## src/rtl/hazard_pkg.sv

```systemverilog
// Shared types and helpers for the pipeline hazard scheduler.
// Forward-select codes, stage shadow layout, Tnew ageing.
package hazard_pkg;

  localparam logic [1:0] FWD_RF = 2'd0;
  localparam logic [1:0] FWD_W  = 2'd1;
  localparam logic [1:0] FWD_M  = 2'd2;

  typedef struct packed {
    logic [4:0] rs;
    logic [4:0] rt;
    logic [4:0] a3;
    logic [1:0] tnew;
    logic       tuse_rt2;
  } shadow_t;

  function automatic logic [1:0] tnew_dec(
    input logic [1:0] t
  );
    return (t == 2'd0) ? 2'd0 : t - 2'd1;
  endfunction

  // Operand needed before the producer has its result.
  function automatic logic need_stall(
    input logic       hit,
    input logic       rdy,
    input logic [1:0] tnew,
    input logic       t0,
    input logic       t1,
    input logic       t2
  );
    return hit && !rdy &&
      (t0 || (t1 && tnew > 2'd1) ||
       (t2 && tnew > 2'd2));
  endfunction

  // Nearest stage wins; an unready M match blocks W.
  function automatic logic [1:0] fwd_sel(
    input logic m_hit,
    input logic m_rdy,
    input logic w_hit,
    input logic w_rdy
  );
    if (m_hit)
      return m_rdy ? FWD_M : FWD_RF;
    if (w_hit && w_rdy)
      return FWD_W;
    return FWD_RF;
  endfunction

endpackage

```

## src/rtl/hazard_match.sv

```systemverilog
// Compare one source register against one stage shadow.
// match ignores $0; ready means the stage result exists.
module hazard_match
  import hazard_pkg::*;
(
  input  logic [4:0] src,
  input  logic [4:0] a3,
  input  logic [1:0] tnew,
  output logic       match,
  output logic       ready
);

  assign match = (src == a3) && (a3 != 5'd0);
  assign ready = (tnew == 2'd0);

endmodule

```

## src/rtl/hazard_ctrl.sv

```systemverilog
// Five-stage MIPS hazard scheduler: stall, bubble and
// forwarding selects from shadow E/M/W destination info.
module hazard_ctrl
  import hazard_pkg::*;
#(
  parameter int CNT_W = 16
) (
  input  logic             clk,
  input  logic             rst_n,
  input  logic [4:0]       d_rs,
  input  logic [4:0]       d_rt,
  input  logic             d_tuse_rs0,
  input  logic             d_tuse_rs1,
  input  logic             d_tuse_rt0,
  input  logic             d_tuse_rt1,
  input  logic             d_tuse_rt2,
  input  logic             d_regwrite,
  input  logic [4:0]       d_a3,
  input  logic [1:0]       d_tnew,
  output logic             stall,
  output logic [1:0]       fwd_d_rs,
  output logic [1:0]       fwd_d_rt,
  output logic [1:0]       fwd_e_rs,
  output logic [1:0]       fwd_e_rt,
  output logic             fwd_m_rt,
  output logic [CNT_W-1:0] stall_cnt
);

  shadow_t    e_q;
  shadow_t    e_d;
  logic [4:0] m_rt;
  logic [4:0] m_a3;
  logic [1:0] m_tnew;
  logic       m_rt2;
  logic [4:0] w_a3;

  logic drs_e_hit, drs_e_rdy;
  logic drs_m_hit, drs_m_rdy;
  logic drs_w_hit, drs_w_rdy;
  logic drt_e_hit, drt_e_rdy;
  logic drt_m_hit, drt_m_rdy;
  logic drt_w_hit, drt_w_rdy;
  logic ers_m_hit, ers_m_rdy;
  logic ers_w_hit, ers_w_rdy;
  logic ert_m_hit, ert_m_rdy;
  logic ert_w_hit, ert_w_rdy;
  logic mrt_w_hit, mrt_w_rdy;

  logic stall_rs;
  logic stall_rt;

  hazard_match u_drs_e (
    .src(d_rs), .a3(e_q.a3), .tnew(e_q.tnew),
    .match(drs_e_hit), .ready(drs_e_rdy)
  );
  hazard_match u_drs_m (
    .src(d_rs), .a3(m_a3), .tnew(m_tnew),
    .match(drs_m_hit), .ready(drs_m_rdy)
  );
  hazard_match u_drs_w (
    .src(d_rs), .a3(w_a3), .tnew(2'd0),
    .match(drs_w_hit), .ready(drs_w_rdy)
  );
  hazard_match u_drt_e (
    .src(d_rt), .a3(e_q.a3), .tnew(e_q.tnew),
    .match(drt_e_hit), .ready(drt_e_rdy)
  );
  hazard_match u_drt_m (
    .src(d_rt), .a3(m_a3), .tnew(m_tnew),
    .match(drt_m_hit), .ready(drt_m_rdy)
  );
  hazard_match u_drt_w (
    .src(d_rt), .a3(w_a3), .tnew(2'd0),
    .match(drt_w_hit), .ready(drt_w_rdy)
  );
  hazard_match u_ers_m (
    .src(e_q.rs), .a3(m_a3), .tnew(m_tnew),
    .match(ers_m_hit), .ready(ers_m_rdy)
  );
  hazard_match u_ers_w (
    .src(e_q.rs), .a3(w_a3), .tnew(2'd0),
    .match(ers_w_hit), .ready(ers_w_rdy)
  );
  hazard_match u_ert_m (
    .src(e_q.rt), .a3(m_a3), .tnew(m_tnew),
    .match(ert_m_hit), .ready(ert_m_rdy)
  );
  hazard_match u_ert_w (
    .src(e_q.rt), .a3(w_a3), .tnew(2'd0),
    .match(ert_w_hit), .ready(ert_w_rdy)
  );
  hazard_match u_mrt_w (
    .src(m_rt), .a3(w_a3), .tnew(2'd0),
    .match(mrt_w_hit), .ready(mrt_w_rdy)
  );

  always_comb begin
    stall_rs =
      need_stall(drs_e_hit, drs_e_rdy, e_q.tnew,
                 d_tuse_rs0, d_tuse_rs1, 1'b0) |
      need_stall(drs_m_hit, drs_m_rdy, m_tnew,
                 d_tuse_rs0, d_tuse_rs1, 1'b0);
    stall_rt =
      need_stall(drt_e_hit, drt_e_rdy, e_q.tnew,
                 d_tuse_rt0, d_tuse_rt1, d_tuse_rt2) |
      need_stall(drt_m_hit, drt_m_rdy, m_tnew,
                 d_tuse_rt0, d_tuse_rt1, d_tuse_rt2);
    stall = stall_rs | stall_rt;
  end

  always_comb begin
    fwd_d_rs = fwd_sel(drs_m_hit, drs_m_rdy,
                       drs_w_hit, drs_w_rdy);
    fwd_d_rt = fwd_sel(drt_m_hit, drt_m_rdy,
                       drt_w_hit, drt_w_rdy);
    fwd_e_rs = fwd_sel(ers_m_hit, ers_m_rdy,
                       ers_w_hit, ers_w_rdy);
    fwd_e_rt = fwd_sel(ert_m_hit, ert_m_rdy,
                       ert_w_hit, ert_w_rdy);
    fwd_m_rt = m_rt2 && mrt_w_hit && mrt_w_rdy;
  end

  // Non-writers are folded to a3=0 so they never match.
  always_comb begin
    e_d = '0;
    if (!stall) begin
      e_d.rs       = d_rs;
      e_d.rt       = d_rt;
      e_d.a3       = d_regwrite ? d_a3 : 5'd0;
      e_d.tnew     = d_regwrite ? d_tnew : 2'd0;
      e_d.tuse_rt2 = d_tuse_rt2;
    end
  end

  always_ff @(posedge clk or negedge rst_n) begin
    if (!rst_n) begin
      e_q    <= '0;
      m_rt   <= '0;
      m_a3   <= '0;
      m_tnew <= '0;
      m_rt2  <= 1'b0;
      w_a3   <= '0;
    end else begin
      e_q    <= e_d;
      m_rt   <= e_q.rt;
      m_a3   <= e_q.a3;
      m_tnew <= tnew_dec(e_q.tnew);
      m_rt2  <= e_q.tuse_rt2;
      w_a3   <= m_a3;
    end
  end

  always_ff @(posedge clk or negedge rst_n) begin
    if (!rst_n)
      stall_cnt <= '0;
    else if (stall && !(&stall_cnt))
      stall_cnt <= stall_cnt + CNT_W'(1);
  end

endmodule

```

## config.mk

```make
export PLATFORM = asap7
export DESIGN_NAME = hazard_ctrl
export DESIGN_NICKNAME = d
export VERILOG_FILES = /design/src/rtl/hazard_pkg.sv /design/src/rtl/hazard_match.sv /design/src/rtl/hazard_ctrl.sv
export SDC_FILE = /design/constraint.sdc
export NUM_CORES = 1
export LEC_CHECK = 0
export ABC_CLOCK_PERIOD_IN_PS = 330
export BUFFER_PORTS_ARGS = -buffer_cell BUFx4_ASAP7_75t_R
export CORE_MARGIN = 1
export CORE_UTILIZATION = 57
export CORNER = BC
export CTS_CLUSTER_SIZE = 10
export DETAILED_ROUTE_END_ITERATION = 7
export PLACE_DENSITY_LB_ADDON = 0.08
export SETUP_SLACK_MARGIN = 5.0
export SLEW_MARGIN = 20
export SYNTH_ARGS = -nofsm -noshare
export SYNTH_HDL_FRONTEND = slang
export SYNTH_SLANG_ARGS = --single-unit
export TNS_END_PERCENT = 30
```

## constraint.sdc

```tcl
# times in ps, capacitances in fF
create_clock -name clk -period 330 [get_ports clk]
set_input_delay 0 -clock clk [delete_from_list [all_inputs] [get_ports clk]]
set_output_delay 0 -clock clk [all_outputs]
set_load 1 [all_outputs]
```

# == Yosys cells after proc, flatten, opt, wreduce, memory -nomap -nowiden ==
# Index checks and enable logic that the tools add are counted.
# op_classes
addsub,2
order_cmp,4
n_eq_ne,11
n_mux,33
n_bitwise,3
reduce_logical,42
# op_table
op,n
$eq A5 B5 Y1,11
$mux W2,19
$logic_and A1 B1 Y1,27
$mux W18,1
$add A16 B1 Y16 const B,1
$reduce_and A16 Y1,1
$reduce_bool A5 Y1,3
$mux W1,12
$logic_or A1 B1 Y1,6
$mux W5,1
$gt A2 B1 Y1 const B,2
$gt A2 B2 Y1 const B,2
$logic_not A2 Y1,2
$logic_not A1 Y1,3
$or A1 B1 Y1,3
$sub A2 B1 Y2 const B,1
# totals
reg_bits,52
inputBits,25
out_inout_bits,26
elab_cells,106

# == Depth between registers and ports, before layout ==
# Gate-level depths: netlist of the first run.
# depth
depth_word,8
mapped_depth,9
ltp_nobuf,7

# == Hierarchy ==
# A second synthesis of the first run with hierarchy kept.
# hier_totals
hier_cells,308
hier_area_um2,46.671
# modules_own_cells
mod,n_inst,cells_per_inst,area_each_um2,seq_area_each_um2
hazard_ctrl,1,198,31.434,19.712
hazard_match,11,10,1.385,0.000

# == Worst setup path before layout of the first run ==
# OpenSTA, ideal clock, no wires.
# synth_path
path_kind,register to register
start,register m_a3[2]
end,register stall_cnt[12]
arrival_ps,229.6
required_time_ps,315.3
setup_slack_ps,85.8
stages_incl_launch_ff,8
synth_period_minus_slack_ps,244.2
path_cell_list,DFFASRHQNx1 > XOR2x2 > AND5x1 > AO22x1 > AOI22x1 > BUFx6f > OR4x2 > XNOR2x2
# synth_between
elab_chain_cells,7
word_cells_on_any_way,13
# synth_lines
item,line,rtl
start: declaration,hazard_ctrl.sv:32,logic [4:0] m_a3;
start signal: assignment,hazard_ctrl.sv:146,m_a3 <= e_q.a3;
$eq A5 B5 Y1 / $reduce_bool A5 Y1 (equally long branches),hazard_match.sv:13,assign match = (src == a3) && (a3 != 5'd0);
$logic_and A1 B1 Y1,hazard_match.sv:13,
$logic_and A1 B1 Y1 (2 in a row),hazard_pkg.sv:32,return hit && !rdy &&
"$or A1 B1 Y1, on equally long branches","hazard_ctrl.sv:100, hazard_ctrl.sv:105",
$or A1 B1 Y1 (*),hazard_ctrl.sv:108,stall = stall_rs | stall_rt;
$logic_and A1 B1 Y1 (*),hazard_ctrl.sv:156,else if (stall && !(&stall_cnt))
end signal: assignment,hazard_ctrl.sv:157,stall_cnt <= stall_cnt + CNT_W'(1);
end: declaration,hazard_ctrl.sv:26,output logic [CNT_W-1:0] stall_cnt
# Mark *: on every way between the ends. The rest lies on a longest branch, timed or not.
# A chain may end at the register's enable or synchronous reset.

==> metrics, run 1 <==
clock sinks=52; H-tree depth=2; filler cell count=348; crit-path leading delay family=simple AND/OR/NAND/NOR gates; WHS Path Cells=4; antenna cells=0; Final Max Tran Viols=0; Required @ worst endpoint=360 ps; # IOs=51; mean post-synth cell area=0.161 sq um; Comb power frac=29.8%; CP Class=register to register; flip-flop and latch area=19.7 sq um; MaxCap Viol Count=0; die width=10.6 microns; Sum Neg Setup Slack=0 ps; VDD IR-drop max=2830 uV; crit start category=register; Pre-antenna DRT Iters=3; total track usage=9.22%; Non-Filler Instances=480; leak pwr=between 30 and 40 nW; root buffer cell=BUFx2; CP Launch Point=m_a3[4]; hpwl dp=579 microns; layout cell share with drive strength beyond 1=between 40% and 50%; Reg power frac=45.4%; clock buffer depth=2; cell row count=31; Post-DRT Antenna Nets=0; TritonCTS clock tree=built; total wire length=800 microns; clock power share=24.8%; # port buffers=50; flop-to-flop setup slack=52 ps; initial drt markers=just under 70; Setup Skew=5.74 ps; crit-path cells=INVx1 > OR5x1 > OA21x2 > AOI22x1 > BUFx3 > AND2x2 > BUFx2; grt ovf=0; mapped cell area=42.0 sq um; Initial Util=about three fifths; multi-input logic area=19.7 sq um; clock latency on the worst-skew pair=44 ps; vias in the first global route=2771; Final Cycle Share=84.4%; core area=a little over 70 sq um; post-CTS setup buffer count=0; Crit path largest cell delay=63 ps; reg2reg path depth=7; worst-margin pin slew=~170 ps; reg2reg end=e_q[0]; RSZ-0062 raised after global routing=no; Worst R2R Start=m_a3[4]; Buf/Inv on CP=3; worst slew margin relative to its limit=47.3%; CP max-delay cell=DFFASRHQNx1; crit-path max FO=20; Worst EP arrival=308 ps; # nets final=442; fin util=77.4%; post-DR vias/cell=6.07; Post-Place Cells=416; Syn Inst Count=261; total CTS buffers=5; Hold Crit Class=input pin to register; status=finished, final reports clean; Reg clk slew, reported paths=approximately 34 ps; post-CTS sizing=0; Hold Crit Endpoint=e_q[13]; P_int=about 0.32 mW; Pwr Total=0.464 mW; CP endpoint kind=register; first-pass GRT wire length=1300 microns; via count=approximately 2900; Synth Register Bits=52; pin count of the biggest net entering global routing=53; DRC violations left=0; CP Depth=7; synth warn=1; GPL Wtd Cong=0.570; final setup violation count=0; die height=10.6 microns; Fin. Hold Viols=0; Switching Power=between 0.1 and 0.15 mW; post-synthesis sequential area ratio=between 40 and 50%; Cell Pwr Density=8390 nW/um^2; crit path time final=278 ps; switch share=31.5%; Hold Crit Start=d_rs[0]; Cell variety after synth=28; die area=112 sq um; Max Fclk=3.59 GHz; area added between synthesis and finish=31.6%; Routed WL per cell=1.67 microns
area by class of cell:
class | instances | share of cell area (%)
tie cells | 52 | 4.12
flip-flops and latches | 52 | 35.7
inverters | 40 | 3.17
well taps | 62 | 3.27
multi-input cells | 158 | 35.6
clock buffers | 7 | 1.11
clock inverters | 1 | 0.158
repair buffers | 108 | 16.9
worst max-delay path by stage:
stage | to
floorplan | stall_cnt[12]
global placement | stall_cnt[12]
detailed placement | stall_cnt[12]
CTS | e_q[0]
global route | stall
finish | e_q[0]
state kept, by name, indices dropped and copies added (netlist names):
| name | cells |
|---|---|
| w_a3 | 5 |
| m_tnew | 2 |
| m_rt2 | 1 |
| m_rt | 5 |
| m_a3 | 5 |
| e_q | 18 |
| stall_cnt | 16 |
metal layers:
layer / vias up / GRT usage [%] / routed length [microns] / share of wire [%]
M7: - / 0 / 0 / 0
M6: 0 / 0 / 0 / 0
M5: 0 / 3.91 / 40 / 5.0
M4: 47 / 2.30 / 65 / 8.1
M3: 178 / 19.6 / 415 / 52
M2: 1592 / 19.1 / 279 / 35
M1: 1098 / - / - / -
placed cells by master, fill, tap and decap left out, types with 2 or more instances in the layout:
cell	n
AND2x2	13
AND3x1	11
AND4x1	16
AND5x1	4
AO21x1	6
BUFx2	62
BUFx3	2
BUFx4	50
DFFASRHQNx1	52
INVx1	40
NAND2x1	4
NOR2x1	3
OA21x2	2
OR2x2	2
OR3x1	12
OR4x1	5
OR4x2	2
OR5x1	4
TIEHIx1	52
XNOR2x1	2
XNOR2x2	36
XOR2x2	30
cell families (layout without fill, tap and decap cells):
group	count (synthesis)	in the layout	synth area share (%)
other	1	52	0.104
and+or+nand+nor	77	77	17.6
buffers and inverters	50	156	6.11
AOI/OAI and AO/OA	13	13	3.23
DFF	52	52	46.9
xor gates and xnor gates	68	68	26.0
through the flow:
step           area [sq um]  hold slack, ps  setup slack [ps]
6_report               55.3            2.17              51.6
5_1_grt                55.3           0.194              40.2
4_1_cts                55.3          0.0246              52.8
3_5_place_dp           50.5            17.1              66.9
3_3_place_gp           50.5            16.9              68.7
2_1_floorplan          44.2           -16.9              85.8
what timing repair did:
action / 4_1_cts / 5_1_grt
endpoints found under the setup margin: 0 / 0
hold buffers: 56 / 0
hold endpoints to repair: 70 / 0
power by group through the flow:
| stage | combinational [mW] | sequential [mW] | clock, mW |
|---|---|---|---|
| final | 0.138 | 0.211 | 0.115 |
| after global routing | 0.144 | 0.212 | 0.122 |
| after CTS | 0.138 | 0.210 | 0.116 |
| after detailed placement | 0.123 | 0.216 | 0 |
| after global placement | 0.122 | 0.215 | 0 |
| after floorplan | 0.0913 | 0.209 | 0 |
worst min-delay path, delay by kind of cell:
kind | cells | cell delay [ps]
buf+inv | 3 | 44
simple gates | 1 | 14
cell usage after synthesis (all sizes together):
master / instances / share of area, %
AND2: 13 / 2.7
AND3: 11 / 2.3
AND4: 16 / 3.9
AND5: 4 / 1.1
AO21: 6 / 1.3
AO22: 1 / 0.31
AO32: 1 / 0.28
AOI21: 1 / 0.28
AOI22: 1 / 0.35
BUF: 10 / 1.9
DFFASRHQN: 52 / 47
INV: 40 / 4.2
NAND2: 4 / 0.83
NOR2: 3 / 0.63
OA21: 2 / 0.49
OAI21: 1 / 0.28
OR2: 2 / 0.42
OR3: 13 / 2.8
OR4: 7 / 1.8
OR5: 4 / 1.1
TIEHI: 1 / 0.10
XNOR2: 38 / 15
XOR2: 30 / 11
No activity file was read; power rests on OpenSTA's default activity.
==> run 2, diff against run 1 <==
Settings changed: ABC_AREA from default to 1, ABC_CLOCK_PERIOD_IN_PS 330 to 260, CORE_UTILIZATION 57 to 59.
Clock period 330 ps to 260 ps, I/O delays scaled along.
==> run 2 against run 1 <==
  * Die area up 19%
  * Synthesized cell count increased by 33%
  * Largest power group unchanged
  * First-iteration DRC count increased by 44%
  * Maximum frequency rose by 15%
  * Sequential share of layout area is 6.6 points lower
  * Clock skew down 0.13 ps
  * Area after synthesis up 28%
==> metrics, run 2 <==
Cell Pwr Density=between 10000 and 15000 nW/um^2; antenna cells=0; worst-margin pin slew=191 ps; Initial Util=59.8%; first-pass GRT wire length=1630 microns; # port buffers=50; Final Cycle Share=93.0%; clock buffer depth=2; reg2reg path depth=10; hpwl dp=709 microns; M3 routed WL=539 microns; die area=133 sq um; initial drt markers=98; post-synth top area share=36.7%; Cell variety after synth=34; Final Max Tran Viols=0; Syn Inst Count=347; total wire length=974 microns; via count=3389; MaxCap Viol Count=0; top post-synthesis cells by area=DFFASRHQNx1, XOR2x2, XNOR2x2, OAI21x1, NAND2x2; GPL Wtd Cong=around 0.54; top flop regs=e_q (18), stall_cnt (16); # nets final=538; Max Fclk=4.13 GHz; mean post-synth cell area=0.155 sq um; area added between synthesis and finish=26.3%; post-DR vias/cell=5.80; Worst R2R Start=m_a3[3]; Primary FF master, synth=DFFASRHQNx1; largest area contributor in the netlist=DFFASRHQNx1; clock sinks=52; Switching Power=0.253 mW; # IOs=~50; status=finished, final reports clean; DRC violations left=0; M4 wire length=67 microns; flop-to-flop setup slack=18 ps; Post-DRT Antenna Nets=0; wl on M2=330 microns; P_int=approximately 0.44 mW; H-tree depth=2; grt ovf=0; worst hold slack=2.44 ps; Design Area, Final=67.8 sq um; worst slew margin relative to its limit=40.2%; Reg power frac=40.0%; Synth Register Bits=52; top-count cell post-synth=DFFASRHQNx1; total track usage=9.39%; clock power share=21.6%; Top Metal Used=M5; Pwr Total=0.689 mW; crit path time final=242 ps; most frequent cells in the layout=BUFx2, DFFASRHQNx1, TIEHIx1; Worst EP arrival=275 ps; pin count of the biggest net entering global routing=53; Comb power frac=approximately two fifths; synth warn=1; total CTS buffers=5; TritonCTS clock tree=built; Setup Skew=5.61 ps; CP endpoint kind=register; commonest cells in the netlist=DFFASRHQNx1, INVx1, XOR2x2; Largest register FFs=18; VDD IR-drop max=3900 uV; Sum Neg Setup Slack=0 ps; post-synthesis sequential area ratio=36.7%; mapped cell area=53.7 sq um; Routed WL per cell=1.67 microns; switch share=between 30% and 40%; commonest non-fill, non-tap cell in the layout=BUFx2; leak pwr=39.7 nW; root buffer cell=BUFx2; core area=89.8 sq um; reg2reg end=e_q[1]; RSZ-0062 raised after global routing=no; clock latency on the worst-skew pair=45 ps; Hold Crit Class=input pin to asynchronous set/reset pin; placed instance area=61.9 sq um; layout cell share with drive strength beyond 1=between 40% and 50%; Reg clk slew, reported paths=40 ps; post-CTS sizing=0; cell row count=35; crit-path max FO=20; Pre-antenna DRT Iters=4; Required @ worst endpoint=293 ps; fraction of registers with async set/reset=100%; Fin. Hold Viols=0; CP Class=register to register; die width=11.5 microns; die height=11.5 microns; crit start category=register; final setup violation count=0; vias in the first global route=between 3000 and 4000; Top reg by flops=e_q
run 2: cell types whose count changed after synthesis, sizes merged, moves of 12 or more:
cell,before,now
AND3,11,23
OR3,13,0
INV,40,53
AND4,16,4
NOR2,3,23
NAND3,0,19
OAI21,1,18
NAND2,4,32
run 2: what timing repair did:
action,in CTS,in global routing
setup buffers,10,0
hold buffers,57,0
endpoints found under the setup margin,1,0
endpoints found under the hold margin,70,0
run 2: area by class of cell:
class | instances | area (sq um)
Clock inverter | 3 | 0.525
Sequential cell | 52 | 19.7
Fill cell | 460 | 22.0
Timing Repair Buffer | 125 | 10.9
Tap cell | 70 | 2.04
Inverter | 53 | 2.65
Multi-Input combinational cell | 224 | 29.3
Clock buffer | 5 | 0.365
Tie cell | 52 | 2.27
run 2: worst max-delay path: stages (launching register included):
cell	delay [ps]
DFFASRHQNx1	54
BUFx3	19
XOR2x2	19
NAND3x1	16
NOR2x1	13
NAND2x1	11
AOI21x1	13
NOR2x1	10
BUFx3	32
AND3x1	26
BUFx2	14
run 2: kinds of logic after synthesis:
logic type                Yosys count  synth area share (%)
and+or+nand+nor                   128                  28.5
buffers and inverters              70                  8.56
DFF                                52                  36.7
xor gates and xnor gates           67                  20.0
AOI/OAI and AO/OA                  29                  6.09
other                               1                0.0815
run 2: worst max path at each step:
stage	end	slack (ps)	from	depth (start not counted)
3_5_place_dp	stall_cnt[5]	24	stall_cnt[0]	9
2_1_floorplan	stall_cnt[6]	39	stall_cnt[0]	9
3_3_place_gp	stall_cnt[5]	26	stall_cnt[0]	9
5_1_grt	stall_cnt[12]	7	stall_cnt[0]	9
6_report	e_q[1]	18	m_a3[3]	10
4_1_cts	stall_cnt[11]	17	stall_cnt[0]	9
run 2: routing by layer:
layer / vias up / GRT usage, %
M5: 0 / 2.57
M4: 37 / 1.94
M2: 1847 / 19.6
M3: 159 / 21.3
M1: 1346 / -
M7: - / 0
M6: 0 / 0
run 2: power groups by stage:
stage,clock [mW],sequential [mW],combinational [mW]
after floorplan,0,0.273,0.190
after detailed placement,0,0.285,0.236
after global routing,0.157,0.277,0.274
final,0.149,0.275,0.264
after global placement,0,0.284,0.235
after CTS,0.149,0.275,0.264
run 2: per-stage QoR:
| step | util, % | setup slack, ps | std cells |
|---|---|---|---|
| after floorplan | - | 38.6 | 398 |
| after global placement | 68.9 | 26.2 | 509 |
| after detailed placement | 68.9 | 24.3 | 509 |
| after CTS | 75.5 | 17.4 | 584 |
| after global routing | 75.5 | 7.35 | 584 |
| final | 75.5 | 18.1 | 584 |
==> run 3, diff against run 2 <==
Settings changed: GPL_TIMING_DRIVEN from default to 0.
==> run 3 against run 2 <==
  * Register-to-register slack about the same
  * Hold slack better by 0.65 ps
  * Routed wire length down 3.6%
  * Setup slack got worse by 6.2 ps
  * Sequential power down 2%
  * Combinational power increased by 6%
  * Global-route usage hardly changed
  * Die area unchanged
  * Via count increased by 0.47%
  * Critical endpoint is now stall
  * Largest cell class unchanged
  * Largest power group is now combinational logic
  * Core utilization grew 0.71 points
==> metrics, run 3 (synthesis results as in run 2) <==
GR M4 Demand/Resource=2.24%; flip-flop and latch area=19.7 sq um; Reg power frac=about 39%; multi-input logic area=slightly below 30 sq um; wl on M2=312 microns; MaxCap Viol Count=0; Final Max Tran Viols=0; crit-path max FO=10; Largest register FFs=18; flop-to-flop setup slack=18 ps; Final Cycle Share=a little over nine tenths; total track usage=a little under a tenth; vias in the first global route=around 3500; post-place setup slack=21.8 ps; Pwr Total=about 0.7 mW; commonest non-fill, non-tap cell in the layout=BUFx2; Comb power frac=40.2%; Cell Pwr Density=about 10000 nW/um^2; clock sinks=52; Sum Neg Setup Slack=0 ps; top flop regs=e_q (18), stall_cnt (16); layout cell share with drive strength beyond 1=49.3%; status=finished, final reports clean; Worst EP arrival=248 ps; P_int=0.443 mW; final setup violation count=0; CP endpoint kind=output port; # port buffers=50; area added between synthesis and finish=27.5%; clock buffer depth=2; VDD IR-drop max=3610 uV; die height=roughly 12 microns; Setup Skew=roughly 7.5 ps; M3 Use GR=21.1%; leak pwr=40.6 nW; GRT busiest layer=M3; M3 routed WL=518 microns; # nets final=541; Pre-antenna DRT Iters=3; grt ovf=0; Post-DRT Antenna Nets=0; RSZ-0062 raised after global routing=yes; worst-margin pin slew=181 ps; first-pass GRT wire length=between 1500 and 2000 microns; Fin. Hold Viols=0; cell row count=35; Hold Crit Class=input pin to register; hpwl dp=702 microns; Initial Util=59.8%; # IOs=51; Top reg by flops=e_q; CP Class=register to output port; most frequent cells in the layout=BUFx2, DFFASRHQNx1, TIEHIx1; min setup slack post-route=roughly 12 ps; worst slew margin relative to its limit=43.5%; Post-Place Cells=518; H-tree depth=2; pin count of the biggest net entering global routing=53; via count=3405; post-DR vias/cell=between 5 and 6; switch share=36.4%; Max Fclk=4.03 GHz; M2 Usage GRT=19.3%; DRC violations left=0; Required @ worst endpoint=260 ps; initial drt markers=41; total wire length=939 microns; TritonCTS clock tree=built; core area=~90 sq um; die width=approximately 12 microns; Non-Filler Instances=just under 600; antenna cells=0; root buffer cell=BUFx2; Switching Power=approximately 0.25 mW; Reg clk slew, reported paths=38 ps; clock latency on the worst-skew pair=47 ps; die area=between 100 and 150 sq um; clock power share=a little over a fifth; worst hold slack=3.09 ps; filler cell count=450; crit path time final=248 ps; total CTS buffers=5; Routed WL per cell=1.60 microns; M4 wire length=a little under 80 microns; crit start category=register; post-CTS sizing=0; GPL Wtd Cong=0.559
==> run 3: cell types whose count changed in the layout (fill, tap and decap cells not counted), sizes merged <==
cell	previous run	this run
BUF	130	133
==> run 3: per-layer routing <==
metal / vias to the layer above / part of all wire, %
M1: 1354 / -
M7: - / 0
M2: 1844 / 33
M3: 174 / 55
M5: 0 / 3.3
M4: 33 / 8.2
M6: 0 / 0
==> run 3: cell type report <==
cell class	count	share of cell area [%]
Buffer	17	2.83
Clock buffer	5	0.533
Clock inverter	3	0.767
Inverter	53	3.88
Multi-Input combinational cell	224	42.9
Sequential cell	52	28.8
Tap cell	70	2.98
Tie cell	52	3.32
Timing Repair Buffer	111	14.0
==> run 3: power by group through the flow <==
stage	sequential [mW]	combinational [mW]	clock [mW]
after floorplan	0.273	0.190	0
after global placement	0.276	0.247	0
after detailed placement	0.276	0.249	0
after CTS	0.270	0.270	0.151
after global routing	0.271	0.291	0.160
final	0.269	0.279	0.147
==> run 3: worst paths after layout <==
kind	cells past startpoint	endpoint	from
hold reg to reg	1	m_rt2	e_q[0]
max in group asynchronous	3	m_tnew[0]	rst_n
setup / recovery	10	stall	m_a3[2]
min in group asynchronous	3	m_rt[2]	rst_n
hold / removal	5	e_q[7]	d_a3[4]
setup reg to reg	9	stall_cnt[12]	stall_cnt[0]
==> run 3: per-stage QoR <==
step	instance area, sq um	utilization, %
2_1_floorplan	55.9	-
3_3_place_gp	63.0	70.2
3_5_place_dp	63.0	70.2
4_1_cts	68.2	75.9
5_1_grt	68.4	76.2
6_report	68.4	76.2
==> run 3: repair_timing <==
action | in CTS | in global routing
endpoints found under the hold margin | 70 | 1
pin swaps | 1 | 1
endpoints found under the setup margin | 1 | 4
setup buffers | 1 | 2
hold buffers | 57 | 1
==> run 3: worst max-delay path, stage by stage, from the launching register on <==
cell	delay [ps]
DFFASRHQNx1	46
BUFx3	21
AND2x2	18
INVx2	6
NOR2x2	11
INVx1	9
AND2x2	17
OAI21x1	14
NAND2x2	15
BUFx12f	19
BUFx4	21
